--- src/rtl/fcmp_seq.sv ---
// ---------------------------------------------------------------------------
// fcmp_seq -- sequential FP32 comparator (FEQ / FLT / FLE).
//
// Operands are captured on a valid/ready handshake. Their magnitudes are
// compared one byte per cycle, most significant byte first, and the compare
// stops at the first unequal byte. The result is held until the consumer
// takes it.
//
// Optional feature: define FCMP_NAN_CHECK_EN to detect NaN operands at
// capture. With it, a NaN skips the byte compare and raises invalid_o
// according to the RISC-V rules. Without it, NaNs are compared as plain
// sign-magnitude values and invalid_o is tied low.
//
// Ports
//   clk_i        clock, all state updates on the rising edge
//   rst_ni       asynchronous active-low reset
//   req_valid_i  request present
//   req_ready_o  block can accept a request (IDLE)
//   a_i, b_i     FP32 operands
//   op_i         00 FEQ, 01 FLT, 10 FLE, 11 reserved (result 0)
//   rsp_valid_o  result available
//   rsp_ready_i  consumer takes the result
//   result_o     a op b, 0 while rsp_valid_o is low
//   invalid_o    invalid-operation flag, 0 while rsp_valid_o is low
//   busy_o       high in any state other than IDLE
// ---------------------------------------------------------------------------
module fcmp_seq (
    input  logic        clk_i,
    input  logic        rst_ni,
    input  logic        req_valid_i,
    output logic        req_ready_o,
    input  logic [31:0] a_i,
    input  logic [31:0] b_i,
    input  logic [1:0]  op_i,
    output logic        rsp_valid_o,
    input  logic        rsp_ready_i,
    output logic        result_o,
    output logic        invalid_o,
    output logic        busy_o
);

    localparam int unsigned W_DATA = 32;
    localparam logic [1:0]  OP_FEQ = 2'b00;
    localparam logic [1:0]  OP_FLT = 2'b01;
    localparam logic [1:0]  OP_FLE = 2'b10;

    typedef enum logic [1:0] {
        S_IDLE = 2'd0,
        S_CMP  = 2'd1,
        S_RESP = 2'd2
    } state_t;

    state_t              r_state;
    logic [W_DATA-1:0]   r_a;
    logic [W_DATA-1:0]   r_b;
    logic [1:0]          r_op;
    logic [1:0]          r_idx;
    logic                r_req_ready;
    logic                r_rsp_valid;
    logic                r_result;
    logic                r_busy;

    logic [W_DATA-1:0]   w_mag_a;
    logic [W_DATA-1:0]   w_mag_b;
    logic [7:0]          w_byte_a;
    logic [7:0]          w_byte_b;
    logic                w_byte_lt;
    logic                w_byte_gt;
    logic                w_done;
    logic                w_both_zero;
    logic                w_lt;
    logic                w_gt;
    logic                w_eq;
    logic                w_cmp_res;

    // Magnitudes with the sign bit cleared
    assign w_mag_a = {1'b0, r_a[30:0]};
    assign w_mag_b = {1'b0, r_b[30:0]};

    // Byte currently under comparison
    always_comb begin
        w_byte_a = 8'h00;
        w_byte_b = 8'h00;
        case (r_idx)
            2'd3: begin w_byte_a = w_mag_a[31:24]; w_byte_b = w_mag_b[31:24]; end
            2'd2: begin w_byte_a = w_mag_a[23:16]; w_byte_b = w_mag_b[23:16]; end
            2'd1: begin w_byte_a = w_mag_a[15:8];  w_byte_b = w_mag_b[15:8];  end
            default: begin w_byte_a = w_mag_a[7:0]; w_byte_b = w_mag_b[7:0]; end
        endcase
    end

    assign w_byte_lt   = (w_byte_a < w_byte_b);
    assign w_byte_gt   = (w_byte_a > w_byte_b);
    assign w_done      = w_byte_lt | w_byte_gt | (r_idx == 2'd0);
    assign w_both_zero = (r_a[30:0] == 31'd0) && (r_b[30:0] == 31'd0);

    // Sign resolution on top of the magnitude outcome
    always_comb begin
        w_lt = 1'b0;
        w_gt = 1'b0;
        w_eq = 1'b0;
        if (w_both_zero) begin
            w_eq = 1'b1;
        end else if (r_a[31] != r_b[31]) begin
            w_lt = r_a[31];
            w_gt = ~r_a[31];
        end else if (r_a[31]) begin
            // Both negative: larger magnitude is the smaller value
            w_lt = w_byte_gt;
            w_gt = w_byte_lt;
            w_eq = ~(w_byte_lt | w_byte_gt);
        end else begin
            w_lt = w_byte_lt;
            w_gt = w_byte_gt;
            w_eq = ~(w_byte_lt | w_byte_gt);
        end
    end

    always_comb begin
        w_cmp_res = 1'b0;
        case (r_op)
            OP_FEQ:  w_cmp_res = w_eq;
            OP_FLT:  w_cmp_res = w_lt;
            OP_FLE:  w_cmp_res = w_lt | w_eq;
            default: w_cmp_res = 1'b0;
        endcase
    end

`ifdef FCMP_NAN_CHECK_EN
    logic r_invalid;
    logic r_nan;
    logic r_snan;
    logic w_a_nan;
    logic w_b_nan;
    logic w_a_snan;
    logic w_b_snan;
    logic w_nan_invalid;

    assign w_a_nan  = (&a_i[30:23]) && (|a_i[22:0]);
    assign w_b_nan  = (&b_i[30:23]) && (|b_i[22:0]);
    assign w_a_snan = w_a_nan && ~a_i[22];
    assign w_b_snan = w_b_nan && ~b_i[22];

    // Ordered compares flag any NaN; equality flags only signaling NaNs
    always_comb begin
        w_nan_invalid = 1'b0;
        case (r_op)
            OP_FEQ:  w_nan_invalid = r_snan;
            OP_FLT:  w_nan_invalid = 1'b1;
            OP_FLE:  w_nan_invalid = 1'b1;
            default: w_nan_invalid = 1'b0;
        endcase
    end

    assign invalid_o = r_invalid;
`else
    assign invalid_o = 1'b0;
`endif

    // Control FSM with registered outputs
    always_ff @(posedge clk_i or negedge rst_ni) begin
        if (!rst_ni) begin
            r_state     <= S_IDLE;
            r_a         <= '0;
            r_b         <= '0;
            r_op        <= 2'b00;
            r_idx       <= 2'd0;
            r_req_ready <= 1'b1;
            r_rsp_valid <= 1'b0;
            r_result    <= 1'b0;
            r_busy      <= 1'b0;
`ifdef FCMP_NAN_CHECK_EN
            r_invalid   <= 1'b0;
            r_nan       <= 1'b0;
            r_snan      <= 1'b0;
`endif
        end else begin
            case (r_state)
                S_IDLE: begin
                    if (req_valid_i && r_req_ready) begin
                        r_a         <= a_i;
                        r_b         <= b_i;
                        r_op        <= op_i;
                        r_idx       <= 2'd3;
                        r_state     <= S_CMP;
                        r_req_ready <= 1'b0;
                        r_busy      <= 1'b1;
`ifdef FCMP_NAN_CHECK_EN
                        r_nan       <= w_a_nan | w_b_nan;
                        r_snan      <= w_a_snan | w_b_snan;
`endif
                    end
                end
                S_CMP: begin
`ifdef FCMP_NAN_CHECK_EN
                    if (r_nan) begin
                        r_state     <= S_RESP;
                        r_rsp_valid <= 1'b1;
                        r_result    <= 1'b0;
                        r_invalid   <= w_nan_invalid;
                    end else
`endif
                    if (w_done) begin
                        r_state     <= S_RESP;
                        r_rsp_valid <= 1'b1;
                        r_result    <= w_cmp_res;
                    end else begin
                        r_idx       <= r_idx - 2'd1;
                    end
                end
                S_RESP: begin
                    if (rsp_ready_i) begin
                        r_state     <= S_IDLE;
                        r_rsp_valid <= 1'b0;
                        r_result    <= 1'b0;
                        r_req_ready <= 1'b1;
                        r_busy      <= 1'b0;
`ifdef FCMP_NAN_CHECK_EN
                        r_invalid   <= 1'b0;
`endif
                    end
                end
                default: begin
                    r_state     <= S_IDLE;
                    r_req_ready <= 1'b1;
                    r_rsp_valid <= 1'b0;
                    r_result    <= 1'b0;
                    r_busy      <= 1'b0;
                end
            endcase
        end
    end

    assign req_ready_o = r_req_ready;
    assign rsp_valid_o = r_rsp_valid;
    assign result_o    = r_result;
    assign busy_o      = r_busy;

endmodule

--- config.mk ---
export PLATFORM = ihp-sg13g2
export DESIGN_NAME = fcmp_seq
export DESIGN_NICKNAME = d
export VERILOG_FILES = /design/src/rtl/fcmp_seq.sv
export SDC_FILE = /design/constraint.sdc
export NUM_CORES = 1
export LEC_CHECK = 0
export BUFFER_PORTS_ARGS = -buffer_cell sg13g2_buf_4
export CAP_MARGIN = 20
export CORE_ASPECT_RATIO = 1.2
export CORE_MARGIN = 24
export CORE_UTILIZATION = 40
export CTS_BUF_LIST = sg13g2_buf_4 sg13g2_buf_8
export CTS_CLUSTER_DIAMETER = 150
export DETAILED_ROUTE_END_ITERATION = 7
export HOLD_SLACK_MARGIN = 0.08
export PLACE_DENSITY = 0.73
export SLEW_MARGIN = 20
export SYNTH_ARGS = -nofsm -noshare
export SYNTH_HDL_FRONTEND = slang
export SYNTH_SLANG_ARGS = --single-unit
--- constraint.sdc ---
create_clock -name clk_i -period 1.7 [get_ports clk_i]
set_input_delay 0.255 -clock clk_i [delete_from_list [all_inputs] [get_ports clk_i]]
set_output_delay 0.255 -clock clk_i [all_outputs]
set_load 0.05 [all_outputs]
==> flow_summary.html, run 1 <==
<table>
<tr><th>Metric</th><th>Value</th></tr>
<tr><th colspan="2">Cells and area</th></tr>
<tr><td>Core Util, Final</td><td>54.1%</td></tr>
<tr><td>Signed area change from the synthesized netlist to the final layout</td><td>29.7%</td></tr>
<tr><td>Layout Cell Area excl Fill</td><td>8700 um2</td></tr>
<tr><td>Final net count</td><td>489</td></tr>
<tr><td>Inserted Diodes</td><td>0</td></tr>
<tr><td>Share of cells above drive strength 1</td><td>25.8%</td></tr>
<tr><td>Post-Layout Cell Count</td><td>423</td></tr>
<tr><th colspan="2">Clock tree</th></tr>
<tr><td>Max Root-Sink Buffers</td><td>2</td></tr>
<tr><td>Num CTS Buffers</td><td>17</td></tr>
<tr><td>H-tree depth</td><td>4</td></tr>
<tr><td>Clock sink total</td><td>74</td></tr>
<tr><td>Insertion delay of the later-clocked pin in the worst-skew pair</td><td>340 ps</td></tr>
<tr><td>Clock slew at reported path FFs</td><td>30 ps</td></tr>
<tr><td>TritonCTS clock tree</td><td>done</td></tr>
<tr><td>Clock root cell</td><td>buf_4</td></tr>
<tr><th colspan="2">Timing</th></tr>
<tr><td>Final worst-path cycle share</td><td>96.7%</td></tr>
<tr><td>Final setup vio count</td><td>0</td></tr>
<tr><td>Setup TNS Final</td><td>0 ps</td></tr>
<tr><td>Max_slew headroom</td><td>82.6%</td></tr>
<tr><td>F_max</td><td>0.608 GHz</td></tr>
<tr><td>Final Hold Viols</td><td>0</td></tr>
<tr><td>Pins over their fanout limit</td><td>1</td></tr>
<tr><td>Hold Slack</td><td>105 ps</td></tr>
<tr><td>Maximum clock skew at final layout</td><td>7.60 ps</td></tr>
<tr><td>Tightest Pin Transition</td><td>437 ps</td></tr>
<tr><td>Worst setup margin</td><td>55.7 ps</td></tr>
<tr><td>RSZ-0062 raised after global routing</td><td>true</td></tr>
<tr><td>Minimum clock period</td><td>1640 ps</td></tr>
<tr><td>Pins Over Slew Limit</td><td>0</td></tr>
<tr><th colspan="2">Pwr</th></tr>
<tr><td>Leakage power of the design</td><td>530 nW</td></tr>
<tr><td>Post-layout power</td><td>6.97 mW</td></tr>
<tr><td>Largest vdd supply drop</td><td>7.08 mV</td></tr>
<tr><td>Power per standard cell area</td><td>801 nW/um2</td></tr>
<tr><th colspan="2">Die</th></tr>
<tr><td>Num ports</td><td>75</td></tr>
<tr><td>Total number of placement rows</td><td>36</td></tr>
<tr><td>Core outline area</td><td>16,100 um2</td></tr>
<tr><td>Effective utilization at floorplan</td><td>41.7%</td></tr>
<tr><td>Number of tap instances</td><td>0</td></tr>
<tr><td>Die X</td><td>166 um</td></tr>
<tr><td>Overall die height</td><td>190 um</td></tr>
<tr><td>DIE AREA</td><td>31,600 um2</td></tr>
<tr><th colspan="2">Yosys</th></tr>
<tr><td>Sequential cell area fraction in the yosys report</td><td>54.1%</td></tr>
<tr><td>Ys Warns</td><td>1</td></tr>
<tr><td>Number of storage elements in the synthesis netlist</td><td>74</td></tr>
<tr><td>Mapped cell area</td><td>6710 um2</td></tr>
<tr><td>Distinct cell type count of the synthesized netlist</td><td>30</td></tr>
<tr><td>Average instance area after synthesis</td><td>23.6 um2</td></tr>
<tr><td>Cells after Synth</td><td>284</td></tr>
<tr><td>Net count after synthesis</td><td>354</td></tr>
<tr><th colspan="2">Route</th></tr>
<tr><td>DRC violations left</td><td>0</td></tr>
<tr><td>Final wirelength</td><td>13.5 mm</td></tr>
<tr><td>Average wire per cell in the routed design</td><td>31.9 um</td></tr>
<tr><td>Number of vias per cell after detailed routing</td><td>6.36</td></tr>
<tr><td>Routed via count</td><td>2,690</td></tr>
<tr><td>Number of iterations in the first detailed-routing pass</td><td>4</td></tr>
<tr><td>Violation count after the first detailed-routing iteration</td><td>110</td></tr>
<tr><td>Final antenna-violating net count</td><td>0</td></tr>
<tr><th colspan="2">Placed design</th></tr>
<tr><td>RD Place Congestion</td><td>0.502</td></tr>
<tr><td>Post-Place Setup Slack</td><td>-29.2 ps</td></tr>
<tr><td>HPWL after DPL</td><td>10.8 mm</td></tr>
<tr><td>Placed instance count</td><td>379</td></tr>
<tr><td>Placed cell area</td><td>7950 um2</td></tr>
<tr><td>Port Buffers</td><td>73</td></tr>
<tr><th colspan="2">Worst setup path</th></tr>
<tr><td>Largest incremental delay on the critical path</td><td>300 ps</td></tr>
<tr><td>Buf+Inv Stages, Crit Path</td><td>1</td></tr>
<tr><td>Critical Path End Type</td><td>register</td></tr>
<tr><td>Type of origin of the critical path</td><td>register</td></tr>
<tr><td>Maximum fanout encountered on the critical timing path</td><td>8</td></tr>
<tr><td>Worst-path cell chain</td><td>buf_4 -&gt; mux4_1 -&gt; nand2b_2 -&gt; a221oi_1 -&gt; a21o_1 -&gt; nand4_1 -&gt; a221oi_1 -&gt; nand2b_1</td></tr>
<tr><td>Data required time at the worst endpoint</td><td>1920 ps</td></tr>
<tr><td>Crit path kind</td><td>reg -&gt; reg</td></tr>
<tr><td>Critical Path AT</td><td>1860 ps</td></tr>
<tr><td>Slowest stage cell, crit path</td><td>mux4_1</td></tr>
<tr><td>Critical Path Most Common Cell</td><td>a221oi_1</td></tr>
<tr><td>Top delay family on crit path</td><td>compound AO/OA/AOI/OAI gates</td></tr>
<tr><th colspan="2">Global route</th></tr>
<tr><td>First-pass GRT wire length</td><td>20.8 mm</td></tr>
<tr><td>Global Route Usage Sum</td><td>5.95%</td></tr>
<tr><td>Antenna violations before repair</td><td>0</td></tr>
<tr><td>Via count of the first global-routing pass</td><td>2,923</td></tr>
<tr><td>Congestion Overflow GR</td><td>0</td></tr>
<tr><td>Pin count of the biggest net entering global routing</td><td>17</td></tr>
<tr><th colspan="2">Outcome</th></tr>
<tr><td>Result of the run</td><td>finished, violations left</td></tr>
<tr><td>Failing checks</td><td>fanout limit</td></tr>
<tr><th colspan="2">Hold path</th></tr>
<tr><td>Hold crit path type</td><td>in -&gt; reg</td></tr>
<tr><th colspan="2">Flow run</th></tr>
<tr><td>Max-cap violation count</td><td>0</td></tr>
</table>
[worst reg2reg max path, stage by stage, from the launching register on]
cell	delay, ps
dfrbpq_1	200
buf_4	150
mux4_1	300
nand2b_2	150
a221oi_1	200
a21o_1	160
nand4_1	120
a221oi_1	160
nand2b_1	90
[repair_timing]
action,CTS,global route
resized for setup,1,3
setup endpoints to repair,2,4
endpoints found under the hold margin,1,15
pin swaps,1,2
hold buffers,1,15
setup buffers,2,3
[state kept, by name, summed over array words and instances, names as in the netlist]
name and cells:
busy_o 1, r_a 32, r_b 32, r_idx 2, r_op 2, r_state 2
req_ready_o 1, result_o 1, rsp_valid_o 1
[path summary, 6_finish.rpt]
| kind | cells after the start | start | slack, ps | endpoint |
|---|---|---|---|---|
| max | 8 | r_idx[1]$_DFFE_PN0P_ | 60 | result_o$_DFFE_PN0P_ |
| min reg2reg | 2 | busy_o$_DFFE_PN0P_ | 310 | busy_o$_DFFE_PN0P_ |
| max reg2reg | 8 | r_idx[1]$_DFFE_PN0P_ | 60 | result_o$_DFFE_PN0P_ |
| min | 2 | b_i[23] | 110 | r_b[23]$_DFFE_PN0P_ |
| min in group asynchronous | 1 | rst_ni | 120 | r_b[15]$_DFFE_PN0P_ |
| max in group asynchronous | 3 | rst_ni | 1040 | r_a[25]$_DFFE_PN0P_ |
[routing by layer]
layer	wire length (um)	share of wire (%)	vias to the layer above	GRT usage (%)
Metal5	0	0	-	0
Metal4	444	3.3	0	0.382
Metal3	5340	40	58	8.87
Metal2	7700	57	1208	15.4
Metal1	-	-	1424	-
[cell usage after synthesis (all sizes together)]
cell type	instances	area, um2
o21ai	10	90.7
nand2	2	14.5
nand3	5	45.4
and2	1	9.07
nor3	7	63.5
dfrbpq	74	3630
tielo	1	7.26
a21oi	5	45.4
nand2b	12	109
nor4	17	196
xnor2	1	14.5
nand4	8	87.1
mux4	14	533
inv	9	49.0
a21o	5	63.5
a221oi	4	58.1
mux2	69	1250
xor2	7	102
or2	2	18.1
a22oi	3	32.5
nor2b	5	45.4
nor2	7	50.8
buf	14	165
and4	1	14.5
or4	1	14.5
[area by class of cell]
class                   count  area (um2)
tie cells                   1        7.26
fillers                   861        7370
clock inverters             6        32.7
multi-input cells         186        2860
flip-flops and latches     74        3630
clock buffers              17         392
inverters                   9        49.0
repair buffers            130        1730
[layout by cell type (no fill, tap or decap), types with 8 or more instances in the layout]
master,Yosys,final
buf_2,1,8
mux2_1,69,69
nand2b_1,12,11
dlygate4sd3_1,0,16
inv_1,9,15
nor4_1,16,16
dfrbpq_1,74,73
buf_8,1,20
mux4_1,14,14
nand4_1,8,8
buf_1,10,25
buf_4,1,78
o21ai_1,10,10
[power by group]
| group | switching (mW) | total [mW] | internal, mW |
|---|---|---|---|
| logic | 0.762 | 1.90 | 1.14 |
| clock network | 0.463 | 1.18 | 0.720 |
| registers | 0.450 | 3.88 | 3.43 |
| total | 1.68 | 6.97 | 5.29 |
[cell families after synthesis]
kind of cell / count (synthesis) / synth area share, %
AND/OR/NAND/NOR: 68 / 9.96
flip-flops: 74 / 54.1
XOR/XNOR: 8 / 1.73
other: 1 / 0.108
AO/OA/AOI/OAI: 27 / 4.33
buffers and inverters: 23 / 3.19
multiplexers: 83 / 26.6
Power figures use the tool's default switching activity.
==> inputs of run 2 (changes only) <==
CORE_MARGIN = unset   (was 24)
==> run 2 against run 1 <==
The run still ends with fanout limit unresolved. Register-to-register slack improved by 60 ps. Clock skew fell by 1.0 ps. Critical path depth is the same. Final cell count decreased by 3.3%. Global-route usage grew 0.59 points. Via count shrank 1.4%. Core utilization decreased by 2.4 points. Count of clock-buffer cells in the layout stayed put. Sequential cell count unchanged. Die area fell by 14%. First-iteration DRC count down 1.8%. Critical path type unchanged. Critical endpoint unchanged. Largest cell class unchanged. Largest power group unchanged. Highest routed layer is now Metal5.
==> flow_summary.html, run 2 (synthesis results as in run 1) <==
<table>
<tr><th>Metric</th><th>Value</th></tr>
<tr><th colspan="2">Outcome</th></tr>
<tr><td>Result of the run</td><td>finished, violations left</td></tr>
<tr><td>Failing checks</td><td>fanout limit</td></tr>
<tr><th colspan="2">Die</th></tr>
<tr><td>Effective utilization at floorplan</td><td>40.8%</td></tr>
<tr><td>Overall die height</td><td>177 um</td></tr>
<tr><td>Total number of placement rows</td><td>37</td></tr>
<tr><td>DIE AREA</td><td>27,100 um2</td></tr>
<tr><td>Die X</td><td>153 um</td></tr>
<tr><td>Number of tap instances</td><td>0</td></tr>
<tr><td>Core outline area</td><td>16,400 um2</td></tr>
<tr><td>Num ports</td><td>75</td></tr>
<tr><th colspan="2">Cells and area</th></tr>
<tr><td>Leading cell type in the layout, fill and taps excluded</td><td>buf_4</td></tr>
<tr><td>Layout Cell Area excl Fill</td><td>8500 um2</td></tr>
<tr><td>Final net count</td><td>475</td></tr>
<tr><td>Share of cells above drive strength 1</td><td>26.9%</td></tr>
<tr><td>Core Util, Final</td><td>51.7%</td></tr>
<tr><td>Fill cell total of the finished layout</td><td>882</td></tr>
<tr><td>Inserted Diodes</td><td>0</td></tr>
<tr><td>Leading cell types in the layout, fill and taps excluded</td><td>77 x buf_4, 73 x dfrbpq_1, 69 x mux2_1</td></tr>
<tr><td>Regs by FF count</td><td>r_a x32, r_b x32</td></tr>
<tr><td>Signed area change from the synthesized netlist to the final layout</td><td>26.8%</td></tr>
<tr><th colspan="2">Global route</th></tr>
<tr><td>Global Route Usage Sum</td><td>6.54%</td></tr>
<tr><td>Via count of the first global-routing pass</td><td>2,856</td></tr>
<tr><td>Antenna violations before repair</td><td>0</td></tr>
<tr><td>First-pass GRT wire length</td><td>19.4 mm</td></tr>
<tr><td>Pin count of the biggest net entering global routing</td><td>17</td></tr>
<tr><td>Congestion Overflow GR</td><td>0</td></tr>
<tr><th colspan="2">Worst setup path</th></tr>
<tr><td>Data required time at the worst endpoint</td><td>1810 ps</td></tr>
<tr><td>Buf+Inv Stages, Crit Path</td><td>1</td></tr>
<tr><td>Worst-path cell chain</td><td>buf_4 -&gt; mux4_1 -&gt; nand2b_1 -&gt; a221oi_1 -&gt; a21o_1 -&gt; nand4_1 -&gt; a221oi_1 -&gt; nand2b_1</td></tr>
<tr><td>Slowest stage cell, crit path</td><td>mux4_1</td></tr>
<tr><td>Crit path kind</td><td>reg -&gt; reg</td></tr>
<tr><td>Critical Path AT</td><td>1690 ps</td></tr>
<tr><td>Top delay family on crit path</td><td>compound AO/OA/AOI/OAI gates</td></tr>
<tr><td>Maximum fanout encountered on the critical timing path</td><td>7</td></tr>
<tr><td>Type of origin of the critical path</td><td>register</td></tr>
<tr><td>Critical Path End Type</td><td>register</td></tr>
<tr><td>Largest incremental delay on the critical path</td><td>290 ps</td></tr>
<tr><th colspan="2">Clock tree</th></tr>
<tr><td>TritonCTS clock tree</td><td>done</td></tr>
<tr><td>Clock root cell</td><td>buf_8</td></tr>
<tr><td>Number of buffers added to fix hold violations after cts</td><td>0</td></tr>
<tr><td>Insertion delay of the later-clocked pin in the worst-skew pair</td><td>230 ps</td></tr>
<tr><td>H-tree depth</td><td>4</td></tr>
<tr><td>Clock sink total</td><td>74</td></tr>
<tr><td>Max Root-Sink Buffers</td><td>2</td></tr>
<tr><td>Num CTS Buffers</td><td>17</td></tr>
<tr><td>Clock slew at reported path FFs</td><td>30 ps</td></tr>
<tr><th colspan="2">Timing</th></tr>
<tr><td>Hold Slack</td><td>195 ps</td></tr>
<tr><td>Pins over their fanout limit</td><td>1</td></tr>
<tr><td>Tightest Pin Transition</td><td>502 ps</td></tr>
<tr><td>Pins Over Slew Limit</td><td>0</td></tr>
<tr><td>Maximum clock skew at final layout</td><td>6.60 ps</td></tr>
<tr><td>Max_slew headroom</td><td>80.0%</td></tr>
<tr><td>F_max</td><td>0.632 GHz</td></tr>
<tr><td>Minimum clock period</td><td>1580 ps</td></tr>
<tr><td>Worst setup margin</td><td>119 ps</td></tr>
<tr><td>Final worst-path cycle share</td><td>93.0%</td></tr>
<tr><td>RSZ-0062 raised after global routing</td><td>false</td></tr>
<tr><td>Final setup vio count</td><td>0</td></tr>
<tr><td>Final Hold Viols</td><td>0</td></tr>
<tr><th colspan="2">Pwr</th></tr>
<tr><td>Post-layout power</td><td>6.95 mW</td></tr>
<tr><td>Power per standard cell area</td><td>817 nW/um2</td></tr>
<tr><td>Leakage power of the design</td><td>567 nW</td></tr>
<tr><td>Largest vdd supply drop</td><td>9.59 mV</td></tr>
<tr><th colspan="2">Hold path</th></tr>
<tr><td>Hold crit path type</td><td>in -&gt; reg</td></tr>
<tr><th colspan="2">Route</th></tr>
<tr><td>Routed Metal2 length</td><td>7.09 mm</td></tr>
<tr><td>Routed via count</td><td>2,651</td></tr>
<tr><td>Final antenna-violating net count</td><td>0</td></tr>
<tr><td>Average wire per cell in the routed design</td><td>30.8 um</td></tr>
<tr><td>DRC violations left</td><td>0</td></tr>
<tr><td>Number of iterations in the first detailed-routing pass</td><td>4</td></tr>
<tr><td>Routed wire length on Metal4</td><td>309 um</td></tr>
<tr><td>Number of vias per cell after detailed routing</td><td>6.48</td></tr>
<tr><td>Metal3 routed WL</td><td>5.20 mm</td></tr>
<tr><td>Final wirelength</td><td>12.6 mm</td></tr>
<tr><td>Violation count after the first detailed-routing iteration</td><td>108</td></tr>
<tr><th colspan="2">Placed design</th></tr>
<tr><td>Placed cell area</td><td>8010 um2</td></tr>
<tr><td>Post-Place Setup Slack</td><td>-37.1 ps</td></tr>
<tr><td>Port Buffers</td><td>73</td></tr>
<tr><td>RD Place Congestion</td><td>0.495</td></tr>
<tr><td>HPWL after DPL</td><td>10.2 mm</td></tr>
<tr><th colspan="2">Flow run</th></tr>
<tr><td>Max-cap violation count</td><td>0</td></tr>
</table>
==> run 2: changes by cell type in the layout (fill, tap and decap cells not counted) <==
cell           delta
buf_8             +4
dlygate4sd3_1    -16
buf_4             -1
nand2b_2          -1
nand2b_1          +1
buf_2             -1
==> run 2: report_power, final <==
group          internal, mW  switching [mW]  total [mW]
sequential             3.44           0.451        3.89
clock                 0.736           0.444        1.18
combinational          1.13           0.754        1.88
total                  5.30            1.65        6.95
==> run 2: area by class of cell <==
class	instances	area [um2]	share of cell area (%)
clock buffer	17	401	4.72
clock inverter	6	32.7	0.384
inverter	9	49.0	0.576
multi-input combinational	186	2860	33.6
sequential	74	3630	42.6
tie	1	7.26	0.0853
timing repair buffer	116	1530	18.0
==> run 2: routing by layer <==
layer | global-route usage (%) | up-vias | part of all wire (%)
Metal1 | - | 1392 | -
Metal5 | 0 | - | 0.063
Metal2 | 17.5 | 1202 | 56
Metal4 | 0.137 | 4 | 2.5
Metal3 | 9.56 | 53 | 41
==> run 2: per-stage QoR <==
| step | instances | setup TNS [ps] |
|---|---|---|
| 6_report | 409 | 0 |
| 3_3_place_gp | 382 | 0 |
| 3_5_place_dp | 382 | -91.2 |
| 4_1_cts | 405 | 0 |
| 2_1_floorplan | 284 | 0 |
| 5_1_grt | 409 | 0 |
==> run 2: worst paths after layout <==
| path | start | slack [ps] | cells past startpoint | to |
|---|---|---|---|---|
| max | r_idx[1]$_DFFE_PN0P_ | 120 | 8 | result_o$_DFFE_PN0P_ |
| min | b_i[31] | 200 | 3 | r_b[31]$_DFFE_PN0P_ |
| max reg2reg | r_idx[1]$_DFFE_PN0P_ | 120 | 8 | result_o$_DFFE_PN0P_ |
| min reg2reg | req_ready_o$_DFFE_PN1P_ | 310 | 2 | req_ready_o$_DFFE_PN1P_ |
| max in group asynchronous | rst_ni | 980 | 3 | r_a[29]$_DFFE_PN0P_ |
| min in group asynchronous | rst_ni | 360 | 2 | r_a[6]$_DFFE_PN0P_ |
==> run 2: tightest hold or removal path, cell delays in order <==
cell and delay (ps):
buf_4 60, nand2_1 40, o21ai_1 40
==> run 2: repair_timing <==
| action | in CTS | in global routing |
|---|---|---|
| gates cloned | 0 | 0 |
| setup buffers | 0 | 4 |
| setup endpoints to repair | 4 | 4 |
| pin swaps | 0 | 2 |
| resized for setup | 1 | 5 |
